===== src/rtl/msg_pad_buf.sv =====
// msg_pad_buf
//   Packs big-endian 32-bit message words into BLK_W-word hash blocks and
//   appends SHA-2 padding: 0x80 marker, zero fill, LEN_W-bit message length.
//   An extra block is emitted when the marker or length does not fit.
//
// Ports
//   clk, rst (async, active-high), clr (sync abort)
//   in_valid/in_ready/in_data/in_bytes/in_last : word stream from host/DMA
//   blk_valid/blk_ready/blk_data               : block handshake to the core
//   blk_first/blk_last                         : block position in its message
module msg_pad_buf #(
   parameter int unsigned BLK_W = 16,
   parameter int unsigned LEN_W = 64
) (
   input  logic                  clk,
   input  logic                  rst,
   input  logic                  clr,
   input  logic                  in_valid,
   output logic                  in_ready,
   input  logic [31:0]           in_data,
   input  logic [2:0]            in_bytes,
   input  logic                  in_last,
   output logic                  blk_valid,
   input  logic                  blk_ready,
   output logic [BLK_W*32-1:0]   blk_data,
   output logic                  blk_first,
   output logic                  blk_last
);

   localparam int unsigned PW      = $clog2(BLK_W);
   localparam int unsigned LW      = LEN_W / 32;
   localparam int unsigned LEN_POS = BLK_W - LW;   // index of first length word

   typedef enum logic [1:0] {FILL, PAD, HOLD, XBLK} state_t;

   state_t            state, state_nxt;
   logic [31:0]       mem [BLK_W];
   logic [PW-1:0]     wptr;
   logic [LEN_W-1:0]  len_cnt;
   logic              pad_pend, len_pend, first_flg;
   logic [2:0]        tail_bytes;

   logic              accept, wptr_end;
   logic [2:0]        eff_bytes;
   logic [31:0]       byte_mask, pad_word;
   logic [PW:0]       pad_idx;
   logic              wrap_pad, fits;

   assign in_ready  = (state == FILL) & ~rst;
   assign blk_valid = (state == HOLD);
   assign accept    = in_valid & in_ready;
   assign wptr_end  = (wptr == PW'(BLK_W - 1));

   always_comb begin
      for (int unsigned i = 0; i < BLK_W; i++)
         blk_data[(BLK_W - i) * 32 - 1 -: 32] = mem[i];
   end

   // Out-of-range byte counts are handled as a full word
   always_comb begin
      eff_bytes = (in_bytes > 3'd4) ? 3'd4 : in_bytes;
      case (eff_bytes)
         3'd0:    byte_mask = 32'h0000_0000;
         3'd1:    byte_mask = 32'hFF00_0000;
         3'd2:    byte_mask = 32'hFFFF_0000;
         3'd3:    byte_mask = 32'hFFFF_FF00;
         default: byte_mask = 32'hFFFF_FFFF;
      endcase
   end

   // Marker position: a full tail word pushes the marker to byte 0 of the next word
   always_comb begin
      case (tail_bytes)
         3'd1:    pad_word = 32'h0080_0000;
         3'd2:    pad_word = 32'h0000_8000;
         3'd3:    pad_word = 32'h0000_0080;
         default: pad_word = 32'h8000_0000;
      endcase
      pad_idx  = {1'b0, wptr} + {{PW{1'b0}}, (tail_bytes == 3'd4)};
      wrap_pad = (tail_bytes == 3'd4) && wptr_end;
      fits     = (32'(pad_idx) < LEN_POS);
   end

   always_comb begin
      state_nxt = state;
      case (state)
         FILL: if (accept) begin
            if (in_last)       state_nxt = PAD;
            else if (wptr_end) state_nxt = HOLD;
         end
         PAD:  state_nxt = HOLD;
         HOLD: if (blk_ready) state_nxt = (pad_pend | len_pend) ? XBLK : FILL;
         XBLK: state_nxt = HOLD;
         default: state_nxt = FILL;
      endcase
      if (clr) state_nxt = FILL;
   end

   always_ff @(posedge clk or posedge rst) begin
      if (rst) state <= FILL;
      else     state <= state_nxt;
   end

   always_ff @(posedge clk or posedge rst) begin
      if (rst) begin
         for (int unsigned i = 0; i < BLK_W; i++) mem[i] <= '0;
         wptr       <= '0;
         len_cnt    <= '0;
         pad_pend   <= 1'b0;
         len_pend   <= 1'b0;
         first_flg  <= 1'b1;
         tail_bytes <= '0;
         blk_first  <= 1'b0;
         blk_last   <= 1'b0;
      end else if (clr) begin
         for (int unsigned i = 0; i < BLK_W; i++) mem[i] <= '0;
         wptr       <= '0;
         len_cnt    <= '0;
         pad_pend   <= 1'b0;
         len_pend   <= 1'b0;
         first_flg  <= 1'b1;
         tail_bytes <= '0;
         blk_first  <= 1'b0;
         blk_last   <= 1'b0;
      end else begin
         case (state)
            FILL: if (accept) begin
               if (in_last) begin
                  mem[wptr]  <= in_data & byte_mask;
                  len_cnt    <= len_cnt + LEN_W'({eff_bytes, 3'b000});
                  tail_bytes <= eff_bytes;
               end else begin
                  mem[wptr] <= in_data;
                  len_cnt   <= len_cnt + LEN_W'(32);
                  wptr      <= wptr_end ? '0 : wptr + 1'b1;
                  if (wptr_end) begin
                     blk_first <= first_flg;
                     blk_last  <= 1'b0;
                  end
               end
            end
            PAD: begin
               blk_first <= first_flg;
               if (wrap_pad) begin
                  pad_pend <= 1'b1;
                  blk_last <= 1'b0;
               end else begin
                  // Bytes after the tail were stored as zero, so OR places the marker
                  mem[pad_idx[PW-1:0]] <= mem[pad_idx[PW-1:0]] | pad_word;
                  if (fits) begin
                     for (int unsigned k = 0; k < LW; k++)
                        mem[LEN_POS + k] <= len_cnt[LEN_W - 1 - 32 * k -: 32];
                     blk_last <= 1'b1;
                  end else begin
                     len_pend <= 1'b1;
                     blk_last <= 1'b0;
                  end
               end
            end
            HOLD: if (blk_ready) begin
               first_flg <= blk_last;
               for (int unsigned i = 0; i < BLK_W; i++) mem[i] <= '0;
               wptr <= '0;
               if (blk_last) len_cnt <= '0;
            end
            XBLK: begin
               for (int unsigned k = 0; k < LW; k++)
                  mem[LEN_POS + k] <= len_cnt[LEN_W - 1 - 32 * k -: 32];
               if (pad_pend) mem[0] <= 32'h8000_0000;
               pad_pend  <= 1'b0;
               len_pend  <= 1'b0;
               blk_first <= first_flg;
               blk_last  <= 1'b1;
            end
            default: ;
         endcase
      end
   end

endmodule


===== config.mk =====
export PLATFORM = asap7
export DESIGN_NAME = msg_pad_buf
export DESIGN_NICKNAME = d
export VERILOG_FILES = /design/src/rtl/msg_pad_buf.sv
export SDC_FILE = /design/constraint.sdc
export NUM_CORES = 2
export LEC_CHECK = 0
export BUFFER_PORTS_ARGS = -buffer_cell BUFx2_ASAP7_75t_R
export CAP_MARGIN = 5
export CORE_MARGIN = 2.5
export CORE_UTILIZATION = 50
export CORNER = TC
export CTS_BUF_LIST = BUFx4_ASAP7_75t_R
export CTS_CLUSTER_SIZE = 25
export DETAILED_ROUTE_END_ITERATION = 6
export GPL_TIMING_DRIVEN = 0
export HOLD_SLACK_MARGIN = 3.0
export PLACE_DENSITY_LB_ADDON = 0.08
export SLEW_MARGIN = 20
export SYNTH_ARGS = -nofsm -noshare
export SYNTH_HDL_FRONTEND = slang
export SYNTH_SLANG_ARGS = --single-unit

===== constraint.sdc =====
# times in ps, capacitances in fF
create_clock -name clk -period 8010 [get_ports clk]
set_input_delay 2403 -clock clk [delete_from_list [all_inputs] [get_ports clk]]
set_output_delay 2403 -clock clk [all_outputs]
set_load 1 [all_outputs]

Word-level counts from Yosys, hierarchy flattened
Cells that the tools add are included.

Register bits: 590. Bits in latches: 0. Memory bits (writable): 0. ROM bits: 0. Input port bits: 41. Output and inout port bits: 516. Memories: 0.

Add/sub/neg operators: 4. Multipliers: 0. Divide/modulo/power cells: 0. $lt $le $gt $ge: 6. Equality and inequality tests: 21. Shifts and indexed selects: 0. Multiplexer cells: 68. Bitwise operators: 8. Reductions and logical operators: 28.

Operators by type and width (count): 512-bit two-way mux (5); 512-bit bitwise mux (3); 416-bit case mux with 3 select lines (1); 64-bit two-way mux (6); 32-bit demux with 4-bit select (2); 32-bit case mux with 4 select lines (2); 64-bit case mux with 4 select lines (1); 32-bit two-way mux (5); 32-bit binary-select mux with 4-bit select (1); 64-bit case mux with 2 select lines (1); 32-bit case mux with 3 select lines (1); 64-bit by 6-bit adder with 64-bit output (1); 64-bit by 6-bit adder with 64-bit output (second input constant) (1); 32-bit AND (1); 32-bit bitwise OR (1); 4-bit AND reduction (6); 3-bit != test (second input constant) (7); 4-bit two-way mux (5); 1-bit two-way mux (18); 3-bit two-way mux (5); 3-bit by 2-bit == test with 1-bit output (second input constant) (4); 2-bit two-way mux (6); 3-bit AND reduction (4); 5-bit greater-or-equal comparator (second input constant) (2); 28 further kinds (46).

Logic depth before layout (Yosys ltp)
Word-level depth: 12. Depth in mapped cells: 12. Depth with buffers taken out: 8.

Worst setup path after synthesis
Ideal clock, no wire load.

Path kind: input -> output. Start point: in rst. End point: out in_ready. Arrival time: 2416.3 ps. Path slack: 3190.7 ps. Stages: 1. Path buffers: 0. Cell sequence: NOR2x1.

Word-level cells in the longest chain between the ends: 2.

RTL lines: start: declaration (line 16) `input logic rst,`; 1-bit NOT (line 49) `assign in_ready = (state == FILL) & ~rst;`; 1-bit AND (line 49); end: declaration (line 19) `output logic in_ready,`.

Every way passes these cells.

Final worst setup path
Same ends and word-level chain as after synthesis.

==> impl_metrics.yaml <==
run_status:
  status: "finished clean"
timing:
  setup_viol: 0
  tns_ps: 0
  post-route-period-util_pct: 60.92
  skew_ps: 9.611
  period_needed_ps: 4880
  rsz0062_at_grt: "no"
  timing.final.ws_setup_ps: 3130
  hold_violations: 0
  tightest_slew_ps: 149.7
  fmax_ghz: 0.2049
  slew_violations: 0
  maxSlewHeadroom_pct: 53.23
clock_tree:
  cts_buffer_depth: 3
  cts_resized: 0
  clock_sinks: 587
  cts_buffers: 103
  postCtsSetupBuffers: 0
  root_buffer: "BUFx4"
  cts.clk_slew.worst_paths_ps: 18
  clk_latency_ps: 119
  cts_hold_buffers: 0
  cts_tree: "built"
  h-tree-depth: 3
route:
  route.detailed.drc: 0
  antenna_left: 0
  via_per_inst: 8.307
  finalWirelength_mm: 15.95
  vias: 37560
  drt_iter0_drc: 1141
  wl_per_cell_um: 3.528
  first_pass_iters: 4
yosys:
  synth_area_per_cell_sq_um: 0.1493
  yosysTopAreaCell: "DFFASRHQNx1"
  ys.flop_type: "DFFASRHQNx1"
  synth_cells: 2919
  yosysSeqAreaShare_pct: 51.06
  yosysUniqueCellTypes: 36
  synthTopCellsByArea: "DFFASRHQNx1 (51%), OAI22x1 (9.7%), INVx1 (5.9%)"
  synth-seq-cells: 587
  async_flop_share_pct: 100.0
  yosysWarnings: 1
  syn_area_sq_um: 435.8
  synth_top_area_share_pct: 51.06
pwr:
  power.switching_uw: 84.76
  p_seq_share_pct: 28.8
  intPower_uw: 102.2
  vdd_ir_drop_max_uv: 129.2
  p_leak_nw: 392.3
  p_per_area_nw_per_um2: 352.3
  netSwitchingFraction_pct: 45.23
  power_frac_comb_pct: 36.7
  p_clk_share_pct: 34.5
layout:
  final.fill_count: 4990
  fin_nets: 4221
  area_delta_synth_final_pct: 22.06
  post-route-util_pct: 61.87
  multiInputGateArea_sq_um: 172.1
  drive_gt1_share_pct: 30.11
  n_antenna_cell: 0
  regArea_sq_um: 222.5
grt:
  grt_pass1_wl_mm: 21.77
  global_route.usage.m2_pct: 33.42
  grt_max_degree: 49
  grt-busiest-layer: "M2"
  grt_usage_pct: 15.32
  globalRoute.totalOverflow: 0
  use_m3_pct: 29.57
  grt_pass1_vias: 30650
  gr-usage-m4_pct: 8.104
place:
  pre_cts_slack_ps: 3133
  io_buffers: 556
  gp_congestion: 0.6746
  dp_hpwl_mm: 12.47
setup_path:
  critical_path.most_common_cell: "BUFx2"
  reg2reg_slack_ps: 7514
  cp_slowest_cell: "BUFx2"
  end_kind: "output pin"
  worstSetupStartpointType: "input port"
  cp_data_arrival_time_ps: 2477
  cp_num_buf_inv: 2
  path_max_fanout: 3
  critical_path_class: "input port to output pin"
  cp_top_family: "buffers and inverters"
  critical-path-max-stage-delay_ps: 28
  crit_chain: "BUFx2, NOR2x1, BUFx2"
  crit_required_ps: 5607
die:
  die_y_um: 34.52
  initial_core_util_pct: 50.69
  core_area_sq_um: 859.8
  dieArea_sq_um: 1192
  die_w_um: 34.52
  io_pins: 557
  num_rows: 108
flow_run:
  max-cap-violations: 0
min_path:
  hp-class: "flip-flop to flip-flop"
## routing by layer
metal	up-vias	routed length (um)
M1	12150	-
M2	20720	4881
M3	4027	7344
M4	646	2932
M5	18	779
M6	2	11
M7	-	5
## synth_stat cells, types with 3 or more instances
library cell  count
AO21x1          141
OAI22x1         289
AOI21x1          40
AOI211x1         11
OR3x1           105
NAND2x1         128
OA21x2           78
AO222x2           4
OA31x2            9
AO22x1            7
INVx1           585
DFFASRHQNx1     587
AO221x1          11
AND2x2           90
AND3x1           89
OA211x2          27
XNOR2x2           8
OA22x2           36
OR2x2            36
NOR2x1           43
AO32x1          216
AO31x2            3
OAI21x1          36
OA33x2            6
BUFx3             4
OR5x1            18
AND4x1           18
OR4x1            56
XOR2x2           22
BUFx2           208
## power groups by stage
| stage | Combinational (mW) | Clock (mW) | Sequential [mW] |
|---|---|---|---|
| 3_5_place_dp | 0.0673 | 0 | 0.0553 |
| 3_3_place_gp | 0.0664 | 0 | 0.0554 |
| 6_report | 0.0688 | 0.0647 | 0.0540 |
| 5_1_grt | 0.0705 | 0.0677 | 0.0540 |
| 2_1_floorplan | 0.0500 | 0 | 0.0551 |
| 4_1_cts | 0.0674 | 0.0644 | 0.0539 |
## cell usage in the layout, fill, tap and decap left out, types with 22 or more instances in the layout
cell         Yosys  layout
OAI21x1         36      36
AO21x1         141     141
OR4x1           56      56
AND3x1          89      89
XOR2x2          22      22
AO32x1         216     216
BUFx2          208     764
OR3x1          105     105
INVx2            0      38
DFFASRHQNx1    587     587
OA21x2          78      78
OA22x2          36      36
INVx1          585     584
AOI21x1         40      40
NOR2x1          43      43
OAI22x1        289     289
OR2x2           36      36
NAND2x1        128     128
OA211x2         27      27
BUFx4            0     135
TIEHIx1          1     587
AND2x2          90      90
## logic make-up after synthesis
family                    share of synthesized area [%]
AOI/OAI and AO/OA                                 26.16
DFF                                               51.06
and+or+nand+nor                                   12.23
buffers and inverters                             9.431
xor gates and xnor gates                          1.104
other                                           0.01004
## per-stage QoR
| step | instances | power (mW) | hold WS (ps) | area (sq um) |
|---|---|---|---|---|
| detailed placement | 4346 | 0.1226 | 56.82 | 515.7 |
| floorplan | 3505 | 0.1050 | 54.76 | 461.4 |
| global placement | 4332 | 0.1218 | 56.66 | 509.9 |
| CTS | 4522 | 0.1857 | 56.26 | 532.0 |
| global route | 4522 | 0.1922 | 57.62 | 532.0 |
| finish | 4522 | 0.1874 | 56.11 | 532.0 |
## final cells by class
cell class,count,area share (%)
well taps,271,1.486
flip-flops and latches,587,41.83
clock buffers,135,2.590
tie cells,587,4.827
clock inverters,41,0.4687
multi-input cells,1534,32.36
plain buffers,212,2.916
inverters,585,4.818
repair buffers,570,8.705
## worst reg2reg max path, stage by stage (launching register included)
cell and delay (ps):
DFFASRHQNx1 75, NAND2x1 45, OR3x1 28, BUFx2 28, BUFx2 40, AND3x1 39
AOI211x1 14, OA21x2 34, OR4x1 69, BUFx3 50, OA211x2 39, OR3x1 27
## worst paths after layout
kind | start | to | cells after the start
hold / removal | blk_data[62]$_DFFE_PP0P_ | blk_data[62]$_DFFE_PP0P_ | 1
setup / recovery | rst | in_ready | 3
min in group asynchronous | rst | blk_data[486]$_DFFE_PP0P_ | 2
max in group asynchronous | rst | blk_data[174]$_DFFE_PP0P_ | 7
setup reg to reg | tail_bytes[0]$_DFFE_PP0P_ | blk_data[191]$_DFFE_PP0P_ | 11
hold reg to reg | blk_data[62]$_DFFE_PP0P_ | blk_data[62]$_DFFE_PP0P_ | 1
## registers in the layout, summed over array words and instances, names as in the netlist
register    flops
blk_data      512
len_pend        1
blk_first       1
pad_pend        1
wptr            4
tail_bytes      3
first_flg       1
len_cnt        61
state           2
blk_last        1
Power figures use the tool's default switching activity.
